--- config.mk ---
export PLATFORM = asap7
export DESIGN_NAME = cpu_sequencer
export DESIGN_NICKNAME = d
export VERILOG_FILES = /design/src/rtl/cpu_pkg.sv /design/src/rtl/cpu_sequencer.sv
export SDC_FILE = /design/constraint.sdc
export NUM_CORES = 1
export LEC_CHECK = 0
export BUFFER_PORTS_ARGS = -buffer_cell BUFx2_ASAP7_75t_R
export CORE_AREA = 1 1 11.4 11.6
export CORNER = BC
export CTS_BUF_LIST = BUFx4_ASAP7_75t_R BUFx8_ASAP7_75t_R BUFx16f_ASAP7_75t_R
export CTS_CLUSTER_DIAMETER = 5
export DETAILED_ROUTE_END_ITERATION = 16
export DIE_AREA = 0 0 12.4 12.6
export PLACE_DENSITY = 0.71
export SKIP_LAST_GASP = 1
export SYNTH_ARGS = -nofsm -noshare
export SYNTH_HDL_FRONTEND = slang
export SYNTH_SLANG_ARGS = --single-unit
--- constraint.sdc ---
# times in ps, capacitances in fF
create_clock -name clk -period 297 [get_ports clk]
set_input_delay 0 -clock clk [delete_from_list [all_inputs] [get_ports clk]]
set_output_delay 0 -clock clk [all_outputs]
set_load 3 [all_outputs]
--- src/rtl/cpu_pkg.sv ---
// Shared definitions for the 16-bit CPU core: sequencer state encodings,
// instruction field positions and the default reset PC.
package cpu_pkg;

   localparam int WORD_W = 16;
   localparam int STATE_W = 3;

   localparam logic [STATE_W-1:0] ST_IDLE    = 3'd0;
   localparam logic [STATE_W-1:0] ST_FETCH   = 3'd1;
   localparam logic [STATE_W-1:0] ST_DECODE  = 3'd2;
   localparam logic [STATE_W-1:0] ST_EXECUTE = 3'd3;
   localparam logic [STATE_W-1:0] ST_RESOLVE = 3'd4;
   localparam logic [STATE_W-1:0] ST_MEMWAIT = 3'd5;

   localparam int TYPE_BIT  = 15;
   localparam int MDEST_BIT = 12;

   localparam logic [WORD_W-1:0] RESET_PC_DEFAULT = 16'h0000;

   // A-instructions carry the type bit set; they never write memory.
   function automatic logic is_a_instr(input logic [WORD_W-1:0] instr);
      return instr[TYPE_BIT];
   endfunction

   function automatic logic is_m_write(input logic [WORD_W-1:0] instr);
      return !instr[TYPE_BIT] && instr[MDEST_BIT];
   endfunction

endpackage

--- src/rtl/cpu_sequencer.sv ---
// Fetch/decode/execute/resolve sequencer with PC and retire counter.
// Optional single-step input enabled by defining CPU_SEQ_STEP_EN.
module cpu_sequencer
   import cpu_pkg::*;
#(
   parameter logic [WORD_W-1:0] RESET_PC = RESET_PC_DEFAULT
) (
   input  logic               clk,
   input  logic               rst,
   input  logic               run,
`ifdef CPU_SEQ_STEP_EN
   input  logic               step,
`endif
   output logic               imem_req,
   output logic [WORD_W-1:0]  imem_addr,
   input  logic               imem_ack,
   input  logic [WORD_W-1:0]  imem_rdata,
   output logic [WORD_W-1:0]  ir,
   output logic               reg_commit,
   input  logic               set_pc,
   input  logic [WORD_W-1:0]  reg_a_in,
   output logic               dmem_wr_req,
   input  logic               dmem_ack,
   output logic [WORD_W-1:0]  pc,
   output logic [WORD_W-1:0]  retired,
   output logic               halted,
   output logic [STATE_W-1:0] state
);

   logic [STATE_W-1:0] state_nxt;
   logic [WORD_W-1:0]  jump_target;
   logic               take_jump;
   logic               leave_idle;
   logic               m_write;
   logic               retire;
   logic               jump_now;

   function automatic logic [WORD_W-1:0] next_pc(input logic jump,
                                                 input logic [WORD_W-1:0] target,
                                                 input logic [WORD_W-1:0] cur);
      return jump ? target : cur + 16'd1;
   endfunction

`ifdef CPU_SEQ_STEP_EN
   // run outranks step; both only matter while idle.
   assign leave_idle = run | step;
`else
   assign leave_idle = run;
`endif

   assign m_write = is_m_write(ir);

   // In RESOLVE the jump decision arrives directly from the control unit;
   // by MEMWAIT it has been captured into take_jump.
   assign jump_now = (state == ST_RESOLVE) ? set_pc : take_jump;

   assign retire = ((state == ST_RESOLVE) && !m_write) ||
                   ((state == ST_MEMWAIT) && dmem_ack);

   assign imem_addr = pc;

   always_ff @(posedge clk or posedge rst) begin
      if (rst) begin
         state <= ST_IDLE;
      end else begin
         state <= state_nxt;
      end
   end

   always_comb begin
      state_nxt = state;
      case (state)
         ST_IDLE:    if (leave_idle) state_nxt = ST_FETCH;
         ST_FETCH:   if (imem_ack) state_nxt = ST_DECODE;
         ST_DECODE:  state_nxt = ST_EXECUTE;
         ST_EXECUTE: state_nxt = ST_RESOLVE;
         ST_RESOLVE: begin
            if (m_write) state_nxt = ST_MEMWAIT;
            else         state_nxt = run ? ST_FETCH : ST_IDLE;
         end
         ST_MEMWAIT: if (dmem_ack) state_nxt = run ? ST_FETCH : ST_IDLE;
         default:    state_nxt = ST_IDLE;
      endcase
   end

   always_comb begin
      imem_req    = (state == ST_FETCH);
      reg_commit  = (state == ST_EXECUTE);
      dmem_wr_req = (state == ST_MEMWAIT);
      halted      = (state == ST_IDLE);
   end

   always_ff @(posedge clk or posedge rst) begin
      if (rst) begin
         ir        <= '0;
         pc        <= RESET_PC;
         retired   <= '0;
         take_jump <= 1'b0;
      end else begin
         if ((state == ST_FETCH) && imem_ack) ir <= imem_rdata;
         if (state == ST_RESOLVE) take_jump <= set_pc;
         if (retire) begin
            pc      <= next_pc(jump_now, jump_target, pc);
            retired <= retired + 16'd1;
         end
      end
   end

   // Jump target is pure data: captured while the control unit decodes.
   always_ff @(posedge clk) begin
      if (state == ST_DECODE) jump_target <= reg_a_in;
   end

endmodule
Yosys cells after proc, flatten, opt, wreduce, memory -nomap -nowiden --
Cells that the tools add are included. W data, S select, Z words.
Word-level totals: latch bits 0, ROM bits 0, logic and storage cells 33, input bits 38, register bits 68, output and inout bits 71, memories kept 0, RAM bits 0
Cells by class: $mul 0, shifts and indexed selects 0, equal/unequal tests 8, multiplexer cells 8, add/subtract/negate cells 2, bitwise gates (word level) 0, reduce and logical (&&, ||, !) cells 9, magnitude comparators 0, divide/modulo/power cells 0
Operators by type and width (count):
- $add A16 B1 Y16 const B | 2
- $pmux W3 S6 | 1
- $mux W16 | 1
- $mux W3 | 4
- $eq A3 B2 Y1 const B | 2
- $eq A3 B3 Y1 const B | 2
- $logic_and A1 B1 Y1 | 4
- $ne A2 B1 Y1 const B | 2
- $eq A3 B1 Y1 const B | 1
- $logic_not A3 Y1 | 1
- $reduce_and A3 Y1 | 1
- $logic_not A1 Y1 | 2
- $mux W1 | 2
- $ne A2 B2 Y1 const B | 1
- $logic_or A1 B1 Y1 | 1

Logic depth before layout (Yosys ltp) --
Gate-level depths: netlist of run 1.
depth after elaboration 5, mapped depth 9, mapped depth without buffers 6

Worst setup path after synthesis of run 1 --
No wires, ideal clock.
path type reg-to-reg, from register retired[2], to register retired[12], buffers on the path 1, required time 281.6 ps, stages on the path, launching flop included 7, arrival 202.9 ps, clock period less this slack 218.3 ps, setup time 15.4 ps, slack 78.7 ps, cells stage by stage DFFASRHQNx1 > OR2x6 > OR5x1 > OR5x1 > BUFx3 > OR5x1 > XNOR2x1
Between the ends: longest elaborated chain between the ends 1
Ends and longest elaborated chain:
- from (decl) | RTL line cpu_sequencer.sv:25 | output logic [WORD_W-1:0] retired,
- from (signal assigned) | RTL line cpu_sequencer.sv:104 | retired <= retired + 16'd1;
- $add A16 B1 Y16 | RTL line cpu_sequencer.sv:104
Every way passes these cells. A chain may end at the register's enable or synchronous reset.

Worst setup path in the final report of run 1 --
from register state[2], to register pc[11] (netlist: imem_addr[11])
Between the ends: longest elaborated chain between the ends 3, elaborated cells on any way between the ends 7, classes of those cells 2 x eq/ne; 2 x mux; 3 x reduce/logical
Ends and longest elaborated chain:
- from (decl) | RTL line cpu_sequencer.sv:27 | output logic [STATE_W-1:0] state
- from (signal assigned) | RTL line cpu_sequencer.sv:66 | state <= state_nxt;
- $eq A3 B3 Y1 (on tied branches) | RTL line cpu_sequencer.sv:55, cpu_sequencer.sv:57, cpu_sequencer.sv:58
- $mux W1, or another cell as far along
- $mux W16 / $logic_or A1 B1 Y1 (equally long branches) | RTL line cpu_sequencer.sv:41, cpu_sequencer.sv:57
- to (signal assigned) | RTL line cpu_sequencer.sv:103 | pc <= next_pc(jump_now, jump_target, pc);
- to (decl) | RTL line cpu_sequencer.sv:24 | output logic [WORD_W-1:0] pc,
Several ways; a longest one is shown, not always the timed one.

==> metrics.md, run 1 <==
| Metric | Value |
|---|---|
| Setup TNS | 0 ps |
| RSZ-0062 raised after global routing | no |
| Clk pwr share | 10.7% |
| R2R cell count | 6 |
| Worst-path fanout max | 11 |
| Post-synthesis cell area | 52.0 um^2 |
| Die area | 156 um^2 |
| CP startpoint kind | register |
| Warnings from Yosys | 1 |
| Hold Path Class | in2reg |
| Status | completed |
| Initial Util | 48.9% |
| Worst reg2reg path endpoint | imem_addr[11] |
| Clk buf depth | 2 |
| Setup violations, final | 0 |
| Post-DRT Antenna Nets | 0 |
| Worst-margin pin slew | 125 ps |
| F_max | 4140 MHz |
| CP required | 329 ps |
| Sequential share of power | 34.1% |
| Gate Count Post-Synth | 378 |
| Most area-hungry cell type in the Yosys netlist | DFFASRHQNx1 |
| Switching Power | 871 uW |
| Number of fill cells | 533 |
| Global Route Usage Sum | 9.55% |
| DRC errors left | 0 |
| R2R Setup Slk | 56 ps |
| Max transition margin | 61.0% |
| Arr. time, crit path | 274 ps |
| First-pass GRT wire length | 1940 um |
| Peak VDD IR | 10700 uV |
| Max-slew violation count | 0 |
| Final wirelength | 1210 um |
| Final period util | 81.3% |
| Routed len/inst | 1.70 um |
| Post-synthesis cell type count | 35 |
| Largest net degree at the start of global routing | 53 |
| Port bufs | 108 |
| Synth top area cells | DFFASRHQNx1, DFFHQNx1, AO21x1 |
| Commonest non-fill, non-tap cell in the layout | BUFx2 |
| Static leakage | 0.0359 uW |
| Io pins | 109 |
| Clock latency on the worst-skew pair | 47 ps |
| Final hold viol count | 0 |
| GPL Wtd Cong | 0.547 |
| Hold Startpoint | reg_a_in[2] |
| Hold path cells | 5 |
| CTS Buf Count | 9 |
| Post-synthesis register bit count | 68 |
| Commonest cells after routing, fill and taps aside | BUFx2, INVx1, DFFASRHQNx1, TIEHIx1, AO21x1 |
| Layout Skew | 3.25 ps |
| Register area share after synthesis | 46.8% |
| Tot Pwr | 2120 uW |
| Number of global-route vias before repair | 4164 |
| Non-filler instance count after layout | 715 |
| Row cnt | 38 |
| Worst setup EP type | register |
| Core area | 106 um^2 |
| Placed Cells | 578 |
| Hold Slack | 1.94 ps |
| Die W | 12.4 um |
| Maxcap violations | 0 |
| Clock-pin slew on the worst setup and hold paths | 17 ps |
| Power per Cell Area | 29300 mW/mm^2 |
| CTS Sinks | 68 |
| TritonRoute pass-1 iters | 2 |
| Root buf cell | BUFx4 |
| Layout cell share with drive strength beyond 1 | 47.4% |
| CTS tree | done |
| H-tree depth | 3 |
| DP HPWL | 789 um |
| Fin crit period | 241 ps |
| Via/cell ratio | 6.23 |
| Vias after detailed routing | 4457 |
| ANT cells | 0 |
| First DRT Iteration DRCs | 64 |
| GR Overflow Total | 0 |
| Yosys top cell area share | 37.9% |
| Worst hold endpoint | jump_target[2] |
| Layout Nets | 672 |
| P&R area growth vs syn | 38.6% |
| Internal power | 1240 uW |
| Post_cts resized | 0 |
| Vert. Die Dim | 12.6 um |
| Worst slack, placed | 60.0 ps |
| Syn avg cell area | 0.138 um^2 |
| Logic pwr share | 55.3% |
| Crit path kind | reg2reg |
| Fin worst setup slack | 55.6 ps |
| Worst r2r src | state[2] |
| Switching share of power | 41.2% |
| Post-CTS Setup Repair Bufs | 0 |
## logic make-up (layout without fill, tap and decap cells)
group / count (synthesis) / after routing / share of synthesized area (%)
compound gates: 106 / 106 / 21.3
xor+xnor: 13 / 13 / 4.17
buf+inv: 105 / 315 / 11.4
flops: 68 / 68 / 46.8
other cells: 1 / 52 / 0.0841
simple gates: 85 / 85 / 16.2
## worst max-delay path by stage
stage | slack (ps) | cells after the start | startpoint | end
4_1_cts | 58 | 6 | state[2] | imem_addr[11]
3_3_place_gp | 64 | 6 | state[2] | imem_addr[8]
3_5_place_dp | 60 | 6 | state[2] | imem_addr[11]
6_report | 56 | 6 | state[2] | imem_addr[11]
2_1_floorplan | 79 | 6 | retired[2] | retired[12]
5_1_grt | 49 | 6 | state[2] | imem_addr[8]
## per-stage QoR
stage                     instance area [um^2]  utilization, %
after floorplan                           54.3               -
after global placement                    61.8            58.1
after detailed placement                  61.8            58.1
after CTS                                 71.5            67.2
after global routing                      72.1            67.8
final                                     72.1            67.8
## cell usage after synthesis, drive strengths merged
cell and instances:
OR2 8, OA21 21, NOR3 3, AO32 4
OR4 13, NOR2 26, OAI21 9, OR3 10
AO21 49, DFFHQN 16, AND4 2, NAND3 1
OR5 6, AOI22 5, AO22 8, AND3 4
OAI22 1, AO221 2, OA211 4, DFFASRHQN 52
BUF 41, AND2 3, XNOR2 13, AO31 1
NAND2 9, INV 64, TIEHI 1, AOI21 2
## critical path: stages (launching register included)
cell and delay, ps:
DFFASRHQNx1 66, INVx4 14, AND4x1 50, NOR2x2 14, INVx1 34, AO32x1 28, AO22x1 17
## registers in the layout, indices dropped and copies added, names as in the netlist
name / flops
ir: 16
jump_target: 16
take_jump: 1
state: 3
imem_addr: 16
retired: 16
## metal layers
metal  part of all wire [%]  vias up  GRT usage, %  wire, um
M1                        -     1688             -         -
M2                       34     2372          20.4       415
M3                       48      335          18.2       580
M4                       13       62          4.87       161
M5                      4.6        0          3.88        56
M6                        0        0             0         0
M7                        0        -             0         0
## power groups by stage
| stage | Combinational (uW) | Sequential [uW] | Clock [uW] |
|---|---|---|---|
| final | 1170 | 721 | 226 |
| after detailed placement | 1030 | 730 | 0 |
| after global placement | 1020 | 727 | 0 |
| after CTS | 1160 | 720 | 228 |
| after global routing | 1220 | 732 | 238 |
| after floorplan | 875 | 687 | 0 |
## final cells by class
class	count	area (um^2)	share of cell area (%)
Multi-Input combinational cell	204	21.7	30.1
Tap cell	76	2.22	3.07
Sequential cell	68	24.4	33.8
Timing Repair Buffer	235	17.2	23.9
Tie cell	52	2.27	3.15
Clock inverter	5	0.379	0.526
Clock buffer	11	1.12	1.56
Inverter	64	2.84	3.94
## repair_timing
item                                    4_1_cts  5_1_grt
endpoints found under the setup margin        0        0
hold buffers                                113        8
hold endpoints to repair                     87        8
(Power assumes the default switching activity.)
==> run 2, diff against run 1 <==
- clock period: 297 -> 240 ps (I/O delays scaled with it)
==> run 2 against run 1 <==
Effect of this change:
- the run now ends with hold timing unresolved
- critical path depth shrank 1
- clock-buffer cell count shrank 1
- total power grew 27%
- first-iteration DRC count grew 100%
- worst hold slack lost 2.4 ps
- non-clock buffer count grew 18
- routed wire length grew 5.4%
- highest routed layer unchanged
- combinational power grew 29%
- cell count grew 2.5%
- sequential power grew 22%
==> metrics.md, run 2 (same netlist as run 1, synthesis figures left out) <==
| Metric | Value |
|---|---|
| Status | complete, but fails checks |
| Violated checks | hold timing |
| Final hold viol count | 1 |
| Number of global-route vias before repair | 4332 |
| Commonest cells after routing, fill and taps aside | BUFx2, INVx1, DFFASRHQNx1, TIEHIx1, AO21x1 |
| Peak VDD IR | 13500 uV |
| Area taken by multi-input logic gates | 21.7 um^2 |
| Clock-pin slew on the worst setup and hold paths | 19 ps |
| Worst setup EP type | output port |
| CP peak stage delay | 58 ps |
| Root buf cell | BUFx4 |
| Routed len/inst | 1.74 um |
| Hold buffer count at CTS | 122 |
| Final instance area | 73.7 um^2 |
| CP required | 240 ps |
| H-tree depth | 3 |
| Logic pwr share | 56.3% |
| Post-DRT Antenna Nets | 0 |
| Non-filler instance count after layout | 733 |
| P&R area growth vs syn | 41.6% |
| Commonest non-fill, non-tap cell in the layout | BUFx2 |
| CP startpoint kind | register |
| Placed Cells | 588 |
| Seq. cell area | 24.4 um^2 |
| Die area | 156 um^2 |
| Max-slew violation count | 0 |
| Setup TNS | 0 ps |
| Initial Util | 48.9% |
| Die W | 12.4 um |
| Hold Path Class | in2reg |
| Worst slack, placed | 12.9 ps |
| Hold Slack | -0.474 ps |
| Port bufs | 108 |
| CTS tree | done |
| Fin crit period | 232 ps |
| Final wirelength | 1280 um |
| Clock latency on the worst-skew pair | 47 ps |
| Maxcap violations | 0 |
| Vias after detailed routing | 4503 |
| Post-CTS Setup Repair Bufs | 0 |
| Switching Power | 1100 uW |
| GR Overflow Total | 0 |
| Crit path max-delay family | buffers and inverters |
| Io pins | 109 |
| Post_cts resized | 0 |
| DRC errors left | 0 |
| Routed wl M3 | 647 um |
| Layout Nets | 690 |
| DP HPWL | 831 um |
| Via/cell ratio | 6.14 |
| Layout cell share with drive strength beyond 1 | 48.9% |
| Critical path, cell by cell | BUFx3 > INVx1 > AND3x1 > BUFx3 > BUFx2 |
| Final period util | 96.8% |
| Row cnt | 38 |
| Power per Cell Area | 36400 mW/mm^2 |
| F_max | 4310 MHz |
| RSZ-0062 raised after global routing | no |
| Arr. time, crit path | 232 ps |
| M2 Routed Length | 438 um |
| ANT cells | 0 |
| Number of fill cells | 527 |
| Worst-margin pin slew | 141 ps |
| Worst path most repeated cell | BUFx3 |
| Worst-path fanout max | 13 |
| Setup violations, final | 0 |
| Global Route Usage Sum | 10.2% |
| Layout Skew | 3.50 ps |
| GPL Wtd Cong | 0.543 |
| Worst path bufs/invs | 4 |
| Tot Pwr | 2680 uW |
| TritonRoute pass-1 iters | 4 |
| CTS Sinks | 68 |
| Slowest cell on the critical path | DFFASRHQNx1 |
| Fin worst setup slack | 7.75 ps |
| Placed instance area | 62.7 um^2 |
| Max transition margin | 56.0% |
| Largest net degree at the start of global routing | 25 |
| Sequential share of power | 32.9% |
| Core area | 106 um^2 |
| Internal power | 1580 uW |
| WL M4 | 144 um |
| First DRT Iteration DRCs | 130 |
| Crit path kind | reg2out |
| CTS Buf Count | 9 |
| First-pass GRT wire length | 2060 um |
| Clk pwr share | 10.8% |
| Vert. Die Dim | 12.6 um |
| Static leakage | 0.0372 uW |
| Clk buf depth | 2 |
| Switching share of power | 41.2% |
-- run 2: cell types whose count changed in the layout (fill, tap and decap cells not counted), sizes merged --
cell  delta
INV      +1
BUF     +17
-- run 2: path summary, 6_finish.rpt --
path,from,endpoint,slack (ps),cells past startpoint
worst min-delay path,reg_a_in[13],jump_target[13],-0.5,5
worst min register to register,imem_addr[13],imem_addr[13],42,1
worst max register to register,retired[2],retired[12],10,5
worst max-delay path,state[0],imem_req,8,5
max in group asynchronous,rst,imem_addr[14],161,5
min in group asynchronous,rst,retired[11],9,4
-- run 2: metrics by stage --
step           util (%)  hold slack [ps]
2_1_floorplan         -             3.58
3_3_place_gp       59.0             15.4
3_5_place_dp       59.0             15.6
4_1_cts            68.8          -0.0352
5_1_grt            69.3            0.202
6_report           69.3           -0.474
-- run 2: final cells by class --
type | count | share of cell area [%]
sequential | 68 | 33.1
multi-input combinational | 204 | 29.4
timing repair buffer | 253 | 25.4
inverter | 64 | 3.86
tie | 52 | 3.09
tap | 76 | 3.01
clock buffer | 10 | 1.48
clock inverter | 6 | 0.653
-- run 2: power by group through the flow --
stage,Clock (uW),Sequential (uW),Combinational [uW]
6_report,290,881,1510
5_1_grt,305,893,1570
4_1_cts,290,881,1490
3_5_place_dp,0,894,1320
3_3_place_gp,0,889,1310
2_1_floorplan,0,850,1080
-- run 2: per-layer routing --
metal	track usage, %	share of wire [%]	vias up
M4	4.69	11	63
M1	-	-	1719
M2	20.9	34	2394
M5	3.23	3.8	0
M7	0	0	-
M6	0	0	0
M3	21.1	51	327
-- run 2: worst register-to-register path, stage by stage, from the launching register on --
cell and delay, ps:
DFFASRHQNx1 51, OR2x6 26, OR5x1 36, OR5x1 53
OR5x1 42, XNOR2x1 10
==> run 3, diff against run 2 <==
- clock period: 240 -> 250 ps (I/O delays scaled with it)
==> run 3 against run 2 <==
Effect of this change:
- the run now ends clean
- clock-buffer cell count is 2 higher
- non-clock buffer count is 29 lower
- first-iteration DRC count is 5.4% lower
- die area stayed put
- clock skew is 0.84 ps lower
- cell count is 4.0% lower
- via count is 4.5% lower
- setup slack better by 12 ps
- core utilization is 2.0 points lower
- sequential cell count stayed put
- global-route usage is 0.87 points lower
- critical endpoint is now retired[12]
- highest routed layer unchanged
==> metrics.md, run 3 (same netlist as run 1, synthesis figures left out) <==
| Metric | Value |
|---|---|
| Crit path kind | reg2reg |
| Routed wl M3 | 563 um |
| Final instance area | 71.6 um^2 |
| Vias after detailed routing | 4301 |
| Seq. cell area | 24.4 um^2 |
| F_max | 4330 MHz |
| Commonest cells after routing, fill and taps aside | BUFx2, INVx1, DFFASRHQNx1, TIEHIx1, AO21x1 |
| CTS Buf Count | 9 |
| M2 Routed Length | 407 um |
| Hold Slack | 1.34 ps |
| Number of fill cells | 549 |
| Max-slew violation count | 0 |
| Setup TNS | 0 ps |
| Clk buf depth | 2 |
| CTS tree | done |
| Worst slack, placed | 21.8 ps |
| ANT cells | 0 |
| Post-DRT Antenna Nets | 0 |
| Port bufs | 108 |
| Commonest non-fill, non-tap cell in the layout | BUFx2 |
| Via/cell ratio | 6.11 |
| Maxcap violations | 0 |
| DP HPWL | 797 um |
| RSZ-0062 raised after global routing | no |
| Die W | 12.4 um |
| Fin worst setup slack | 19.3 ps |
| Layout Nets | 661 |
| Clk pwr share | 11.2% |
| Placed instance area | 62.2 um^2 |
| Peak VDD IR | 11200 uV |
| Arr. time, crit path | 263 ps |
| First DRT Iteration DRCs | 123 |
| Final period util | 92.3% |
| CP required | 282 ps |
| H-tree depth | 3 |
| Worst-path fanout max | 8 |
| DRC errors left | 0 |
| First-pass GRT wire length | 1890 um |
| Layout Skew | 2.66 ps |
| Worst-margin pin slew | 135 ps |
| WL M4 | 149 um |
| Static leakage | 0.0358 uW |
| Tot Pwr | 2540 uW |
| Logic pwr share | 55.2% |
| Core area | 106 um^2 |
| Fin crit period | 231 ps |
| GR Overflow Total | 0 |
| Vert. Die Dim | 12.6 um |
| Sequential share of power | 33.5% |
| Power per Cell Area | 35400 mW/mm^2 |
| GPL Wtd Cong | 0.540 |
| Area taken by multi-input logic gates | 21.7 um^2 |
| Switching Power | 1030 uW |
| Row cnt | 38 |
| Routed len/inst | 1.66 um |
| Initial Util | 48.9% |
| Die area | 156 um^2 |
| Worst setup EP type | register |
| Max transition margin | 58.0% |
| Internal power | 1510 uW |
| CP startpoint kind | register |
| Clock latency on the worst-skew pair | 46 ps |
| Io pins | 109 |
| Global Route Usage Sum | 9.32% |
| Number of global-route vias before repair | 4052 |
| Largest net degree at the start of global routing | 34 |
| Setup violations, final | 0 |
| Root buf cell | BUFx4 |
| Final wirelength | 1170 um |
| Hold Path Class | in2reg |
| P&R area growth vs syn | 37.5% |
| Final hold viol count | 0 |
| Post_cts resized | 0 |
| TritonRoute pass-1 iters | 3 |
| Clock-pin slew on the worst setup and hold paths | 17 ps |
| Layout cell share with drive strength beyond 1 | 46.5% |
| Status | completed |
| CTS Sinks | 68 |
| Switching share of power | 40.5% |
## run 3: cell count changes in the layout (fill, tap and decap cells not counted), sizes merged
cell,previous run,this run
BUF,263,236
INV,70,68
## run 3: path summary, 6_finish.rpt
path,start,to,slack (ps),depth (start not counted)
worst max-delay path,retired[2],retired[12],19,5
worst min-delay path,reg_a_in[15],jump_target[15],1,5
worst max register to register,retired[2],retired[12],19,5
worst min register to register,imem_addr[9],imem_addr[9],42,1
max in group asynchronous,rst,imem_addr[8],172,5
min in group asynchronous,rst,ir[10],9,4
## run 3: worst max-delay path, stage by stage (launching register included)
cell and delay [ps]:
DFFASRHQNx1 51, OR2x6 26, OR5x1 36, OR5x1 52, OR5x1 41, XNOR2x1 11
## run 3: area by class of cell
type                            count  area share [%]
Sequential cell                    68            34.1
Multi-Input combinational cell    204            30.3
Timing Repair Buffer              224            23.1
Inverter                           64            3.97
Tie cell                           52            3.18
Tap cell                           76            3.10
Clock buffer                       12            1.91
Clock inverter                      4           0.387
## run 3: metal layers
metal	up-vias	part of all wire (%)	track usage (%)
M1	1664	-	-
M2	2297	35	20.2
M3	279	48	18.1
M4	61	13	4.35
M5	0	3.9	3.47
M6	0	0	0
M7	-	0	0
## run 3: timing repair
| item | in CTS | in global routing |
|---|---|---|
| setup buffers | 0 | 0 |
| hold buffers | 104 | 2 |
| hold endpoints to repair | 56 | 2 |
## run 3: power by group through the flow
stage	clock network [uW]	logic [uW]	registers [uW]
5_1_grt	300	1460	863
2_1_floorplan	0	1040	816
3_5_place_dp	0	1240	863
6_report	285	1400	850
4_1_cts	288	1390	851
3_3_place_gp	0	1230	859
## run 3: metrics by stage
stage | utilization, % | instances
2_1_floorplan | - | 429
3_3_place_gp | 58.5 | 582
3_5_place_dp | 58.5 | 582
4_1_cts | 67.1 | 702
5_1_grt | 67.3 | 704
6_report | 67.3 | 704
